--- src/rtl/pulse_stretch.sv ---
// Multi-channel pulse-to-level stretcher: each accepted trigger drives a level
// for len cycles, then a one-cycle done pulse; optional retrigger/extension.
module pulse_stretch #(
   parameter int WIDTH  = 8,
   parameter int CNTW   = 8,
   parameter int RETRIG = 1
) (
   input  logic             clk,
   input  logic             rst_n,
   input  logic [WIDTH-1:0] signal,
   input  logic [CNTW-1:0]  len,
   output logic [WIDTH-1:0] o_level,
   output logic [WIDTH-1:0] o_done,
   output logic [WIDTH-1:0] o_miss,
   output logic             o_busy
);

   localparam logic [CNTW-1:0] ONE = CNTW'(1);

   logic [CNTW-1:0]  r_cnt [WIDTH];
   logic [WIDTH-1:0] r_done;
   logic [WIDTH-1:0] r_miss;

   logic [WIDTH-1:0] w_active;
   logic [WIDTH-1:0] w_accept;
   logic [WIDTH-1:0] w_drop;
   logic             w_len_ok;

   // NOTE: every output of always_comb gets a default before any condition, so no latch can be inferred.
   always_comb begin
      w_len_ok = (len != '0);
      w_active = '0;
      w_accept = '0;
      w_drop   = '0;
      for (int i = 0; i < WIDTH; i++) begin
         w_active[i] = (r_cnt[i] != '0);
         w_accept[i] = signal[i] && w_len_ok && (!w_active[i] || (RETRIG != 0));
         w_drop[i]   = signal[i] && w_len_ok && w_active[i] && (RETRIG == 0);
      end
   end

   // NOTE: the counter array is reset (not just the flags) because o_level is
   // decoded straight from it; sequential state uses non-blocking assignments only.
   always_ff @(posedge clk or negedge rst_n) begin
      if (!rst_n) begin
         for (int i = 0; i < WIDTH; i++) r_cnt[i] <= '0;
         r_done <= '0;
         r_miss <= '0;
      end else begin
         for (int i = 0; i < WIDTH; i++) begin
            if (w_accept[i])      r_cnt[i] <= len;
            else if (w_active[i]) r_cnt[i] <= r_cnt[i] - ONE;
            // A reload in the final active cycle suppresses the done pulse.
            r_done[i] <= (r_cnt[i] == ONE) && !w_accept[i];
         end
         r_miss <= w_drop;
      end
   end

   assign o_level = w_active;
   assign o_done  = r_done;
   assign o_miss  = r_miss;
   assign o_busy  = |w_active;

endmodule
--- config.mk ---
export PLATFORM = asap7
export DESIGN_NAME = pulse_stretch
export DESIGN_NICKNAME = d
export VERILOG_FILES = /design/src/rtl/pulse_stretch.sv
export SDC_FILE = /design/constraint.sdc
export NUM_CORES = 1
export LEC_CHECK = 0
export ABC_AREA = 1
export BUFFER_PORTS_ARGS = -buffer_cell BUFx2_ASAP7_75t_R
export CELL_PAD_IN_SITES_DETAIL_PLACEMENT = 0
export CELL_PAD_IN_SITES_GLOBAL_PLACEMENT = 1
export CORE_UTILIZATION = 53
export CORNER = TC
export CTS_CLUSTER_DIAMETER = 5
export CTS_CLUSTER_SIZE = 40
export DETAILED_ROUTE_END_ITERATION = 12
export PLACE_DENSITY = 0.83
export SETUP_SLACK_MARGIN = 2.0
export SYNTH_ARGS = -nofsm -noshare
export SYNTH_HDL_FRONTEND = slang
export SYNTH_SLANG_ARGS = --single-unit
--- constraint.sdc ---
# times in ps, capacitances in fF
create_clock -name clk -period 485 [get_ports clk]
set_input_delay 24.25 -clock clk [delete_from_list [all_inputs] [get_ports clk]]
set_output_delay 24.25 -clock clk [all_outputs]
set_load 10 [all_outputs]
# == Word level (Yosys, flattened, before mapping) ==
# Cells that the tools add are included.
# word_totals
inputBits,18
output_inout_bits,25
regBits,72
elab_cells,83
# classes
eq_ne,8
n_addsub,8
reduce_logical,42
mux,16
# op_table
op,n
8-bit two-way mux,16
8-bit nonzero test,9
"8-bit by 1-bit == test with 1-bit output, second input constant",8
"8-bit by 1-bit subtractor with 8-bit output, second input constant",8
1-bit logical AND,16
2-bit nonzero test,8
1-bit zero test,8
8-bit OR reduction,1

# == Longest topological paths before layout ==
# Gate-level depths: netlist (run 1).
# logic_depth
depth_word,4
ltp_mapped,8
ltp_nobuf,7

# == Worst setup path after synthesis (run 1) ==
# OpenSTA, ideal clock, no wires.
# synth_path
path_kind,reg-to-output
start,reg r_cnt[48] in the netlist's numbering
end,out o_busy
t_required_ps,460.8
path_slack_ps,144.6
n_path_buf,0
stages_incl_launch_ff,8
arrival_time_ps,316.1
cell_sequence,DFFASRHQNx1 NAND2x1 NOR2x1 INVx1 NOR2x1 NAND2x1 NOR3x1 NAND2x1
# synth_between
elab_chain_len,2
# synth_lines
element,line,rtl
"start, declared",20,logic [CNTW-1:0] r_cnt [WIDTH];
"start signal, assigned by index",51,if (w_accept[i]) r_cnt[i] <= len;
"start signal, assigned by index",52,else if (w_active[i]) r_cnt[i] <= r_cnt[i] - ONE;
8-bit nonzero test,36,w_active[i] = (r_cnt[i] != '0);
named net o_level[1],12,"output logic [WIDTH-1:0] o_level,"
8-bit OR reduction,63,assign o_busy = |w_active;
"end, declared",15,output logic o_busy
# The timed path passes the listed nets, and every way through them passes these cells.

# == Final worst setup path (run 1) ==
# layout_path
start,reg r_cnt[0] in the netlist's numbering
end,out o_busy
# layout_between
elab_chain_len,2
# layout_lines
element,line
8-bit nonzero test,36
8-bit OR reduction,63
# Every way passes these cells.

==> results of run 1 <==
## cells by family (layout without fill, tap and decap cells)
logic type                count (synthesis)  count (layout)  synth area share [%]
other                                     2              80                0.1419
AOI/OAI and AO/OA                        86              86                 17.64
and+or+nand+nor                         147             147                 22.53
xor gates and xnor gates                 37              37                 9.624
DFF                                      72              72                 44.27
buffers and inverters                    60             114                 5.793
## worst max-delay path by stage
| stage | startpoint | endpoint | slack, ps | cells past startpoint |
|---|---|---|---|---|
| floorplan | r_cnt[48] | o_busy | 145 | 7 |
| global placement | len[7] | r_cnt[30] | 157 | 7 |
| detailed placement | len[7] | r_cnt[32] | 152 | 7 |
| CTS | r_cnt[48] | o_busy | 104 | 8 |
| global route | r_cnt[48] | o_busy | 89 | 8 |
| finish | r_cnt[0] | o_busy | 107 | 8 |
## registers in the layout (all words and copies together) (netlist names)
signal	count
r_cnt	64
o_done	8
## area by class of cell
| class | instances | share of cell area, % |
|---|---|---|
| Tie cell | 80 | 4.889 |
| Multi-Input combinational cell | 270 | 42.90 |
| Sequential cell | 72 | 38.13 |
| Clock inverter | 1 | 0.1019 |
| Timing Repair Buffer | 53 | 5.419 |
| Tap cell | 78 | 3.178 |
| Clock buffer | 15 | 2.444 |
| Inverter | 45 | 2.933 |
## through the flow
step,setup WS (ps),instances,hold WS (ps),cell area [um2]
floorplan,144.6,482,3.087,65.07
global placement,156.7,580,52.39,68.44
detailed placement,152.0,580,52.41,68.44
CTS,103.9,613,0.08821,71.50
global route,88.50,614,1.991,71.57
finish,107.1,614,3.525,71.57
## layer usage
layer  share of wire (%)  track usage, %
M7                     0               0
M6                     0               0
M5                   2.3           2.784
M4                   9.4           2.162
M3                    53           18.83
M2                    35           20.00
## worst max-delay path: stages, from the launching register on
cell and delay, ps:
DFFASRHQNx1 72, NAND2x1 32, NOR2x1 28, NAND2x1 35
NOR2x1 29, NAND3x1 20, NOR2x1 18, NAND2x1 14
BUFx2 38
## placed cells by master (no fill, tap or decap), types with 17 or more instances in the layout
cell and count:
NAND2x1 51, TIEHIx1 72, AOI21x1 17, DFFASRHQNx1 72, INVx1 36, OAI22x1 41
NOR2x1 34, BUFx2 55, XOR2x2 34, AND3x1 17, AND2x2 17
## power breakdown
group          total [mW]  switching, mW  internal [mW]
logic               0.145         0.0797         0.0649
registers           0.190         0.0244          0.165
clock network       0.126         0.0599         0.0659
total               0.460          0.164          0.296
==> metrics, run 1 <==
status completed; DR WL M3 606 um; Primary FF master, synth DFFASRHQNx1; hold path start len[0]; core area 113.2 um2; share of layout cells above drive strength 1 26.87%; Post-CTS Setup Inserts 0; die area 163.5 um2; initial core utilization 54.49%; CTS Buf Count 9; via count 3963; asr flop ratio synth 100.0%; fin. max-slew vios 0; Worst EP required 461 ps; routed wire length on M4 108 um; post_cts resized 0; all-layer global routing usage 8.954%; # diodes 0; Synth Instances 404; Max-slew headroom 56.15%; Hold EP r_cnt[40]; multi-input logic area 30.71 um2; worst slew pin tran 140.3 ps; num ports 43; placed wire-length estimate 837.6 um; CTS H-tree lvls 3; register bit total from synthesis 72; Max FO, Critical Path 4; IO buf count 34; Hold Fails Final Rpt 0; Die Width 12.79 um; Hold-fix buffers, CTS 17; post-layout util 63.25%; CP Launch Type flip-flop; Overflow after GRT 0; Hold Path Stages 4; largest cells by area after synthesis DFFASRHQNx1 44%, OAI22x1 9.7%, XOR2x2 8.8%; critical path class reg2out; post-DR vias/cell 6.454; Worst R2R Path Depth 6; global-route wire length before repair 1851 um; maxcap violations 0; CP Capture Type output pin; WL final 1149 um; Synth Warn # 1; syn avg cell area 0.1526 um2; Routed wire per std cell 1.871 um; skew final 4.108 ps; final setup TNS 0 ps; vias in the first global route 3797; CTS Sinks 72; Register Area 27.29 um2; CTS max path bufs 2; start of the worst register-to-register path r_cnt[33]; fill count 627; Design Power 0.4602 mW; Leak 42.42 nW; commonest cells in the netlist 72 x DFFASRHQNx1, 51 x NAND2x1, 41 x OAI22x1; worst skew pair latency 62 ps; clock root cell BUFx4; Synth area leader DFFASRHQNx1; 1st-pass router iterations 4; CTS tree done; site row count 39; DRC 0; DRT iter0 DRCs 52; P&R area growth vs syn 16.08%; largest net degree at the start of global routing 42; Worst VDD drop 0.003131 V; Die Span Y 12.79 um; dominant cell by count in the synthesized netlist DFFASRHQNx1; endpoints failing setup 0; M2 Wirelength 407 um; Detail Route Antenna Nets 0; Netlist cell types 26; CP arrival 354 ps; GPL Wtd Cong 0.5489; Final period util 77.91%; FMAX 2.646 GHz; reg2reg end r_cnt[32]; synthesized cell area 61.66 um2; RSZ-0062 raised after global routing no; clock transition at the registers of the reported paths 23 ps; Final min period 377.9 ps; R2R Setup Slk 206 ps; register area share after synthesis 44.27%; Power Density 6430 nW/um2; area share of the largest cell type after synthesis 44.27%; min-delay worst type in2reg; nets@finish 549
Power figures use the tool's default switching activity.
==> run 2, diff against run 1 <==
--- a/config.mk
+++ b/config.mk
@@ -5,16 +5,16 @@
 export SDC_FILE = /design/constraint.sdc
 export NUM_CORES = 1
 export LEC_CHECK = 0
-export ABC_AREA = 1
+export ABC_AREA = 0
 export BUFFER_PORTS_ARGS = -buffer_cell BUFx2_ASAP7_75t_R
 export CELL_PAD_IN_SITES_DETAIL_PLACEMENT = 0
 export CELL_PAD_IN_SITES_GLOBAL_PLACEMENT = 1
-export CORE_UTILIZATION = 53
+export CORE_UTILIZATION = 49
 export CORNER = TC
 export CTS_CLUSTER_DIAMETER = 5
 export CTS_CLUSTER_SIZE = 40
 export DETAILED_ROUTE_END_ITERATION = 12
-export PLACE_DENSITY = 0.83
+export PLACE_DENSITY = 0.77
 export SETUP_SLACK_MARGIN = 2.0
 export SYNTH_ARGS = -nofsm -noshare
 export SYNTH_HDL_FRONTEND = slang
==> constraint.sdc (replaced) <==
# times in ps, capacitances in fF
create_clock -name clk -period 364 [get_ports clk]
set_input_delay 18.2 -clock clk [delete_from_list [all_inputs] [get_ports clk]]
set_output_delay 18.2 -clock clk [all_outputs]
set_load 10 [all_outputs]
==> run 2 against run 1 <==
  * Non-clock buffer count increased by 9
  * Global-route usage decreased by 0.24 points
  * Sequential cell count unchanged
  * Largest cell class is now registers
  * Largest power group unchanged
  * Highest routed layer unchanged
==> metrics, run 2 <==
max FFs per register 64 (unchanged); status completed (unchanged); register bit total from synthesis 72 (unchanged); start of the worst register-to-register path r_cnt[0] (was r_cnt[33]); global-route wire length before repair 1815 um (was 1851 um); RSZ-0062 raised after global routing no (unchanged); area share of the largest cell type after synthesis 47.82% (was 44.27%); CP Capture Type output pin (unchanged); Final period util 96.64%; most frequent cells in the layout 72 x DFFASRHQNx1, 72 x TIEHIx1, 58 x BUFx2 (was 72 x DFFASRHQNx1, 72 x TIEHIx1, 55 x BUFx2); syn avg cell area 0.1626 um2 (was 0.1526 um2); Worst VDD drop 0.003133 V (was 0.003131 V); Worst R2R Path Depth 4 (was 6); CTS max path bufs 2 (unchanged); share of layout cells above drive strength 1 31.13% (was 26.87%); Synth area leader DFFASRHQNx1 (unchanged); clock transition at the registers of the reported paths 22 ps (was 23 ps); FMAX 2.843 GHz; IO buf count 34 (unchanged); design area 67.21 um2 (was 71.57 um2); site row count 39 (unchanged); CP Launch Type flip-flop (unchanged); Leak 40.12 nW (was 42.42 nW); Synth Warn # 1 (unchanged); Max-slew headroom 72.11% (was 56.15%); post-DR vias/cell 7.242 (was 6.454); commonest cells in the netlist 72 x DFFASRHQNx1, 29 x AND3x1, 29 x AO32x1 (was 72 x DFFASRHQNx1, 51 x NAND2x1, 41 x OAI22x1); die area 163.7 um2 (was 163.5 um2); Final min period 351.8 ps; largest cells by area after synthesis DFFASRHQNx1 48%, XNOR2x2 7.3%, AO32x1 5.9% (was DFFASRHQNx1 44%, OAI22x1 9.7%, XOR2x2 8.8%); CTS H-tree lvls 3 (unchanged); clock root cell BUFx4 (unchanged); DRC 0 (unchanged); CTS Buf Count 9 (unchanged); Die Width 12.79 um (about the same); endpoints failing setup 0 (unchanged); WL final 1133 um (was 1149 um); reg2reg end r_cnt[6] (was r_cnt[32]); P&R area growth vs syn 17.75% (was 16.08%); Largest Register r_cnt (unchanged); Primary FF master, synth DFFASRHQNx1 (unchanged); worst skew pair latency 61 ps (was 62 ps); Worst Setup EP o_busy (unchanged); R2R Setup Slk 118 ps (was 206 ps); asr flop ratio synth 100.0% (unchanged); dominant cell by count in the synthesized netlist DFFASRHQNx1 (unchanged); Routed wire per std cell 2.012 um (was 1.871 um); Die Span Y 12.79 um (about the same); num ports 43 (unchanged); fin. max-slew vios 0 (unchanged); Area after DPL 63.58 um2 (was 68.44 um2); vias in the first global route 3694 (was 3797); placed wire-length estimate 755.4 um (was 837.6 um); CTS Sinks 72 (unchanged); register area share after synthesis 47.82% (was 44.27%); largest net degree at the start of global routing 39 (was 42); Power Density 8271 nW/um2 (was 6430 nW/um2); via count 4077 (was 3963); maxcap violations 0 (unchanged); Netlist cell types 37 (was 26); core area 113.2 um2 (unchanged); DRT iter0 DRCs 102 (was 52); worst slew pin tran 89.25 ps (was 140.3 ps); Hold Fails Final Rpt 0 (unchanged); 1st-pass router iterations 3 (was 4); final setup TNS 0 ps (unchanged); all-layer global routing usage 8.716% (was 8.954%); start point of the critical path r_cnt[41] (was r_cnt[0]); min-delay worst type in2reg (unchanged); # diodes 0 (unchanged); Fin Hold WS 3.737 ps (was 3.525 ps); Overflow after GRT 0 (unchanged); CTS tree done (unchanged); Detail Route Antenna Nets 0 (unchanged); initial core utilization 50.44% (was 54.49%); Max FO, Critical Path 6 (was 4); critical path class reg2out (unchanged); Synth Instances 351 (was 404); GPL Wtd Cong 0.5205 (was 0.5489); skew final 3.682 ps (was 4.108 ps); Worst EP required 346 ps (was 461 ps); CP arrival 334 ps (was 354 ps); nets@finish 500 (was 549); synthesized cell area 57.08 um2 (was 61.66 um2)
-- run 2: cell count changes in the layout (fill, tap and decap cells not counted), moves of 23 or more --
cell,previous run,this run
NAND2x1,51,11
AO32x1,0,29
XOR2x2,34,3
NOR2x1,34,4
XNOR2x2,3,26
OAI22x1,41,0
-- run 2: kinds of logic (layout without fill, tap and decap cells) --
| family | count (synthesis) | in the layout | synth area share [%] |
|---|---|---|---|
| buffers and inverters | 47 | 103 | 5.262 |
| other | 2 | 80 | 0.1533 |
| AOI/OAI and AO/OA | 100 | 100 | 21.33 |
| and+or+nand+nor | 101 | 101 | 17.29 |
| xor gates and xnor gates | 29 | 29 | 8.148 |
| DFF | 72 | 72 | 47.82 |
-- run 2: metal layers --
| metal | GRT usage [%] | vias to the layer above | routed length (um) |
|---|---|---|---|
| M1 | - | 1483 | - |
| M4 | 1.773 | 41 | 114 |
| M6 | 0 | 0 | 0 |
| M5 | 3.135 | 0 | 40 |
| M3 | 17.03 | 238 | 562 |
| M7 | 0 | - | 0 |
| M2 | 21.01 | 2315 | 416 |
-- run 2: where the power goes --
part	total (mW)	switching [mW]	internal, mW
Combinational	0.150	0.0673	0.0826
Clock	0.151	0.0743	0.0772
Sequential	0.255	0.0364	0.218
Total	0.556	0.178	0.378
-- run 2: repair_timing --
action / in CTS / in global routing
gates resized for setup: 0 / 1
setup buffers: 1 / 3
hold endpoints to repair: 99 / 0
hold buffers: 23 / 0
endpoints found under the setup margin: 1 / 1
-- run 2: worst min-delay path by stage --
stage,startpoint,end,slack (ps),cells past startpoint
6_report,signal[7],r_cnt[1],4,3
5_1_grt,signal[7],r_cnt[5],2,3
4_1_cts,signal[7],r_cnt[1],2,3
2_1_floorplan,rst_n,o_done[0],-3,0
3_5_place_dp,rst_n,r_cnt[27],52,1
3_3_place_gp,rst_n,r_cnt[27],52,1
-- run 2: metrics by stage --
stage | worst slack (ps) | power (mW) | std cells | utilization [%]
after global placement | 72.24 | 0.3996 | 522 | 56.19
after global routing | 3.621 | 0.5756 | 563 | 59.40
after detailed placement | 69.54 | 0.4016 | 522 | 56.19
after floorplan | 53.70 | 0.3805 | 429 | -
after CTS | 3.121 | 0.5554 | 560 | 59.15
final | 12.23 | 0.5559 | 563 | 59.40
-- run 2: layout make-up --
cell class | count | area [um2]
Clock buffer | 14 | 1.589
Fill cell | 612 | 45.94
Inverter | 27 | 1.196
Multi-Input combinational cell | 230 | 26.70
Sequential cell | 72 | 27.29
Tap cell | 78 | 2.274
Tie cell | 80 | 3.499
Timing Repair Buffer | 62 | 4.666
-- run 2: critical path, cell delays in order, from the launching register on --
cell	delay (ps)
DFFASRHQNx1	74
AND5x1	57
AND4x1	44
INVx2	17
OR5x1	46
BUFx3	32
==> run 3, diff against run 2 <==
--- a/config.mk
+++ b/config.mk
@@ -15,6 +15,7 @@
 export CTS_CLUSTER_SIZE = 40
 export DETAILED_ROUTE_END_ITERATION = 12
 export PLACE_DENSITY = 0.77
+export RECOVER_POWER = 100
 export SETUP_SLACK_MARGIN = 2.0
 export SYNTH_ARGS = -nofsm -noshare
 export SYNTH_HDL_FRONTEND = slang
==> run 3 against run 2 <==
  * Clock power hardly changed
  * Register-to-register slack hardly changed
  * Combinational power hardly changed
  * Core utilization is 0.32 points lower
  * Wire length is 0.26% higher
  * Via count hardly changed
  * Cell count stayed put
==> metrics, run 3 (same netlist as run 2, synthesis figures left out) <==
slowest stage cell, crit path DFFASRHQNx1 (unchanged); CP arrival 332 ps (was 334 ps); start point of the critical path r_cnt[41] (unchanged); CTS H-tree lvls 3 (unchanged); fill count 614 (was 612); CP Launch Type flip-flop (unchanged); num ports 43 (unchanged); DRC 0 (unchanged); most frequent cells in the layout 72 x DFFASRHQNx1, 72 x TIEHIx1, 60 x BUFx2 (was 72 x DFFASRHQNx1, 72 x TIEHIx1, 58 x BUFx2); Max FO, Critical Path 6 (unchanged); P&R area growth vs syn 17.11% (was 17.75%); hold path start signal[7] (unchanged); endpoints failing setup 0 (unchanged); placed wire-length estimate 755.4 um (unchanged); design area 66.85 um2 (was 67.21 um2); IO buf count 34 (unchanged); Final period util 96.32% (was 96.64%); CP cell instances AND5x1 > AND4x1 > INVx2 > OR5x1 > BUFx3 (unchanged); R2R Setup Slk 118 ps (about the same); clock power share 27.2% (about the same); Worst R2R Path Depth 4 (unchanged); DRT iter0 DRCs 110 (was 102); post-DR vias/cell 7.247 (was 7.242); CTS Sinks 72 (unchanged); RSZ-0062 raised after global routing no (unchanged); global-route wire length before repair 1815 um (unchanged); combinational share of power 26.9% (was 27.0%); clock transition at the registers of the reported paths 22 ps (about the same); vias in the first global route 3694 (unchanged); Die Span Y 12.79 um (unchanged); share of layout cells above drive strength 1 30.31% (was 31.13%); max FFs per register 64 (unchanged); Detail Route Antenna Nets 0 (unchanged); CTS max path bufs 2 (unchanged); Hold Path Stages 3 (unchanged); min-delay worst type in2reg (unchanged); all-layer global routing usage 8.716% (unchanged); Largest Register r_cnt (unchanged); switching share of power 31.97% (was 32.01%); maxcap violations 0 (unchanged); core area 113.2 um2 (unchanged); Worst EP required 346 ps (about the same); skew final 3.711 ps (was 3.682 ps); 1st-pass router iterations 2 (was 3); Area after DPL 63.58 um2 (unchanged); Psw 0.1773 mW (was 0.1780 mW); Leak 39.52 nW (was 40.12 nW); CTS Buf Count 9 (unchanged); via count 4080 (was 4077); critical path class reg2out (unchanged); # diodes 0 (unchanged); nets@finish 500 (unchanged); Die Width 12.79 um (unchanged); Hold EP r_cnt[1] (unchanged); WL final 1136 um (was 1133 um); GPL Wtd Cong 0.5205 (unchanged); Final min period 350.6 ps (was 351.8 ps); worst skew pair latency 61 ps (about the same); CP Capture Type output pin (unchanged); reg2reg end r_cnt[6] (unchanged); Worst VDD drop 0.003129 V (was 0.003133 V); clock root cell BUFx4 (unchanged); Overflow after GRT 0 (unchanged); start of the worst register-to-register path r_cnt[0] (unchanged); Routed wire per std cell 2.018 um (was 2.012 um); Internal 0.3772 mW (was 0.3779 mW); CP max stage delay 74 ps (about the same); final setup TNS 0 ps (unchanged); fin. max-slew vios 0 (unchanged); site row count 39 (unchanged); largest net degree at the start of global routing 39 (unchanged); die area 163.7 um2 (unchanged); Power Density 8295 nW/um2 (was 8271 nW/um2); Max-slew headroom 46.23% (was 72.11%); worst slew pin tran 172.0 ps (was 89.25 ps); CTS tree done (unchanged); Hold Fails Final Rpt 0 (unchanged); register share of total power 45.9% (was 45.8%); status completed (unchanged); FMAX 2.852 GHz (was 2.843 GHz); initial core utilization 50.44% (unchanged)
## run 3: what timing repair did
action	4_1_cts	5_1_grt
gates resized for setup	0	1
pin swaps	0	0
endpoints found under the setup margin	1	1
hold buffers	23	0
hold endpoints to repair	99	0
setup buffers	1	3
## run 3: layout make-up
| class | instances | area (um2) | area share [%] |
|---|---|---|---|
| Sequential cell | 72 | 27.29 | 40.83 |
| Multi-Input combinational cell | 230 | 26.42 | 39.52 |
| Timing Repair Buffer | 62 | 4.578 | 6.848 |
| Tie cell | 80 | 3.499 | 5.234 |
| Tap cell | 78 | 2.274 | 3.402 |
| Clock buffer | 14 | 1.589 | 2.377 |
| Inverter | 27 | 1.196 | 1.788 |
## run 3: worst max path at each step
stage	end	slack [ps]
finish	o_busy	13
global route	o_busy	4
CTS	o_busy	3
detailed placement	o_busy	70
global placement	o_busy	72
floorplan	o_busy	54
## run 3: power groups by stage
stage	logic, mW	clock network, mW	registers (mW)
after CTS	0.146	0.154	0.255
after global routing	0.156	0.161	0.257
after floorplan	0.125	0	0.256
after global placement	0.139	0	0.260
final	0.149	0.151	0.255
after detailed placement	0.141	0	0.261
## run 3: stage by stage
step           worst slack (ps)  total power [mW]  utilization (%)  hold WS (ps)  std cells
2_1_floorplan             53.70            0.3805                -        -2.963        429
3_3_place_gp              72.24            0.3996            56.19         51.89        522
3_5_place_dp              69.54            0.4016            56.19         51.82        522
4_1_cts                   3.121            0.5554            59.15         1.518        560
5_1_grt                   3.621            0.5745            59.08         2.049        563
6_report                  13.41            0.5545            59.08         3.486        563
## run 3: metal layers
metal  global-route usage (%)  up-vias  routed length, um
M7                          0        -                  0
M6                          0        0                  0
M5                      3.135        0                 40
M4                      1.773       41                112
M3                      17.03      243                559
M2                      21.01     2313                424
M1                          -     1483                  -
## run 3: critical path, delay by kind of cell, from the launching register on
| kind | cells | cell delay [ps] |
|---|---|---|
| and+or+nand+nor | 3 | 147 |
| DFF | 1 | 74 |
| buffers and inverters | 2 | 49 |
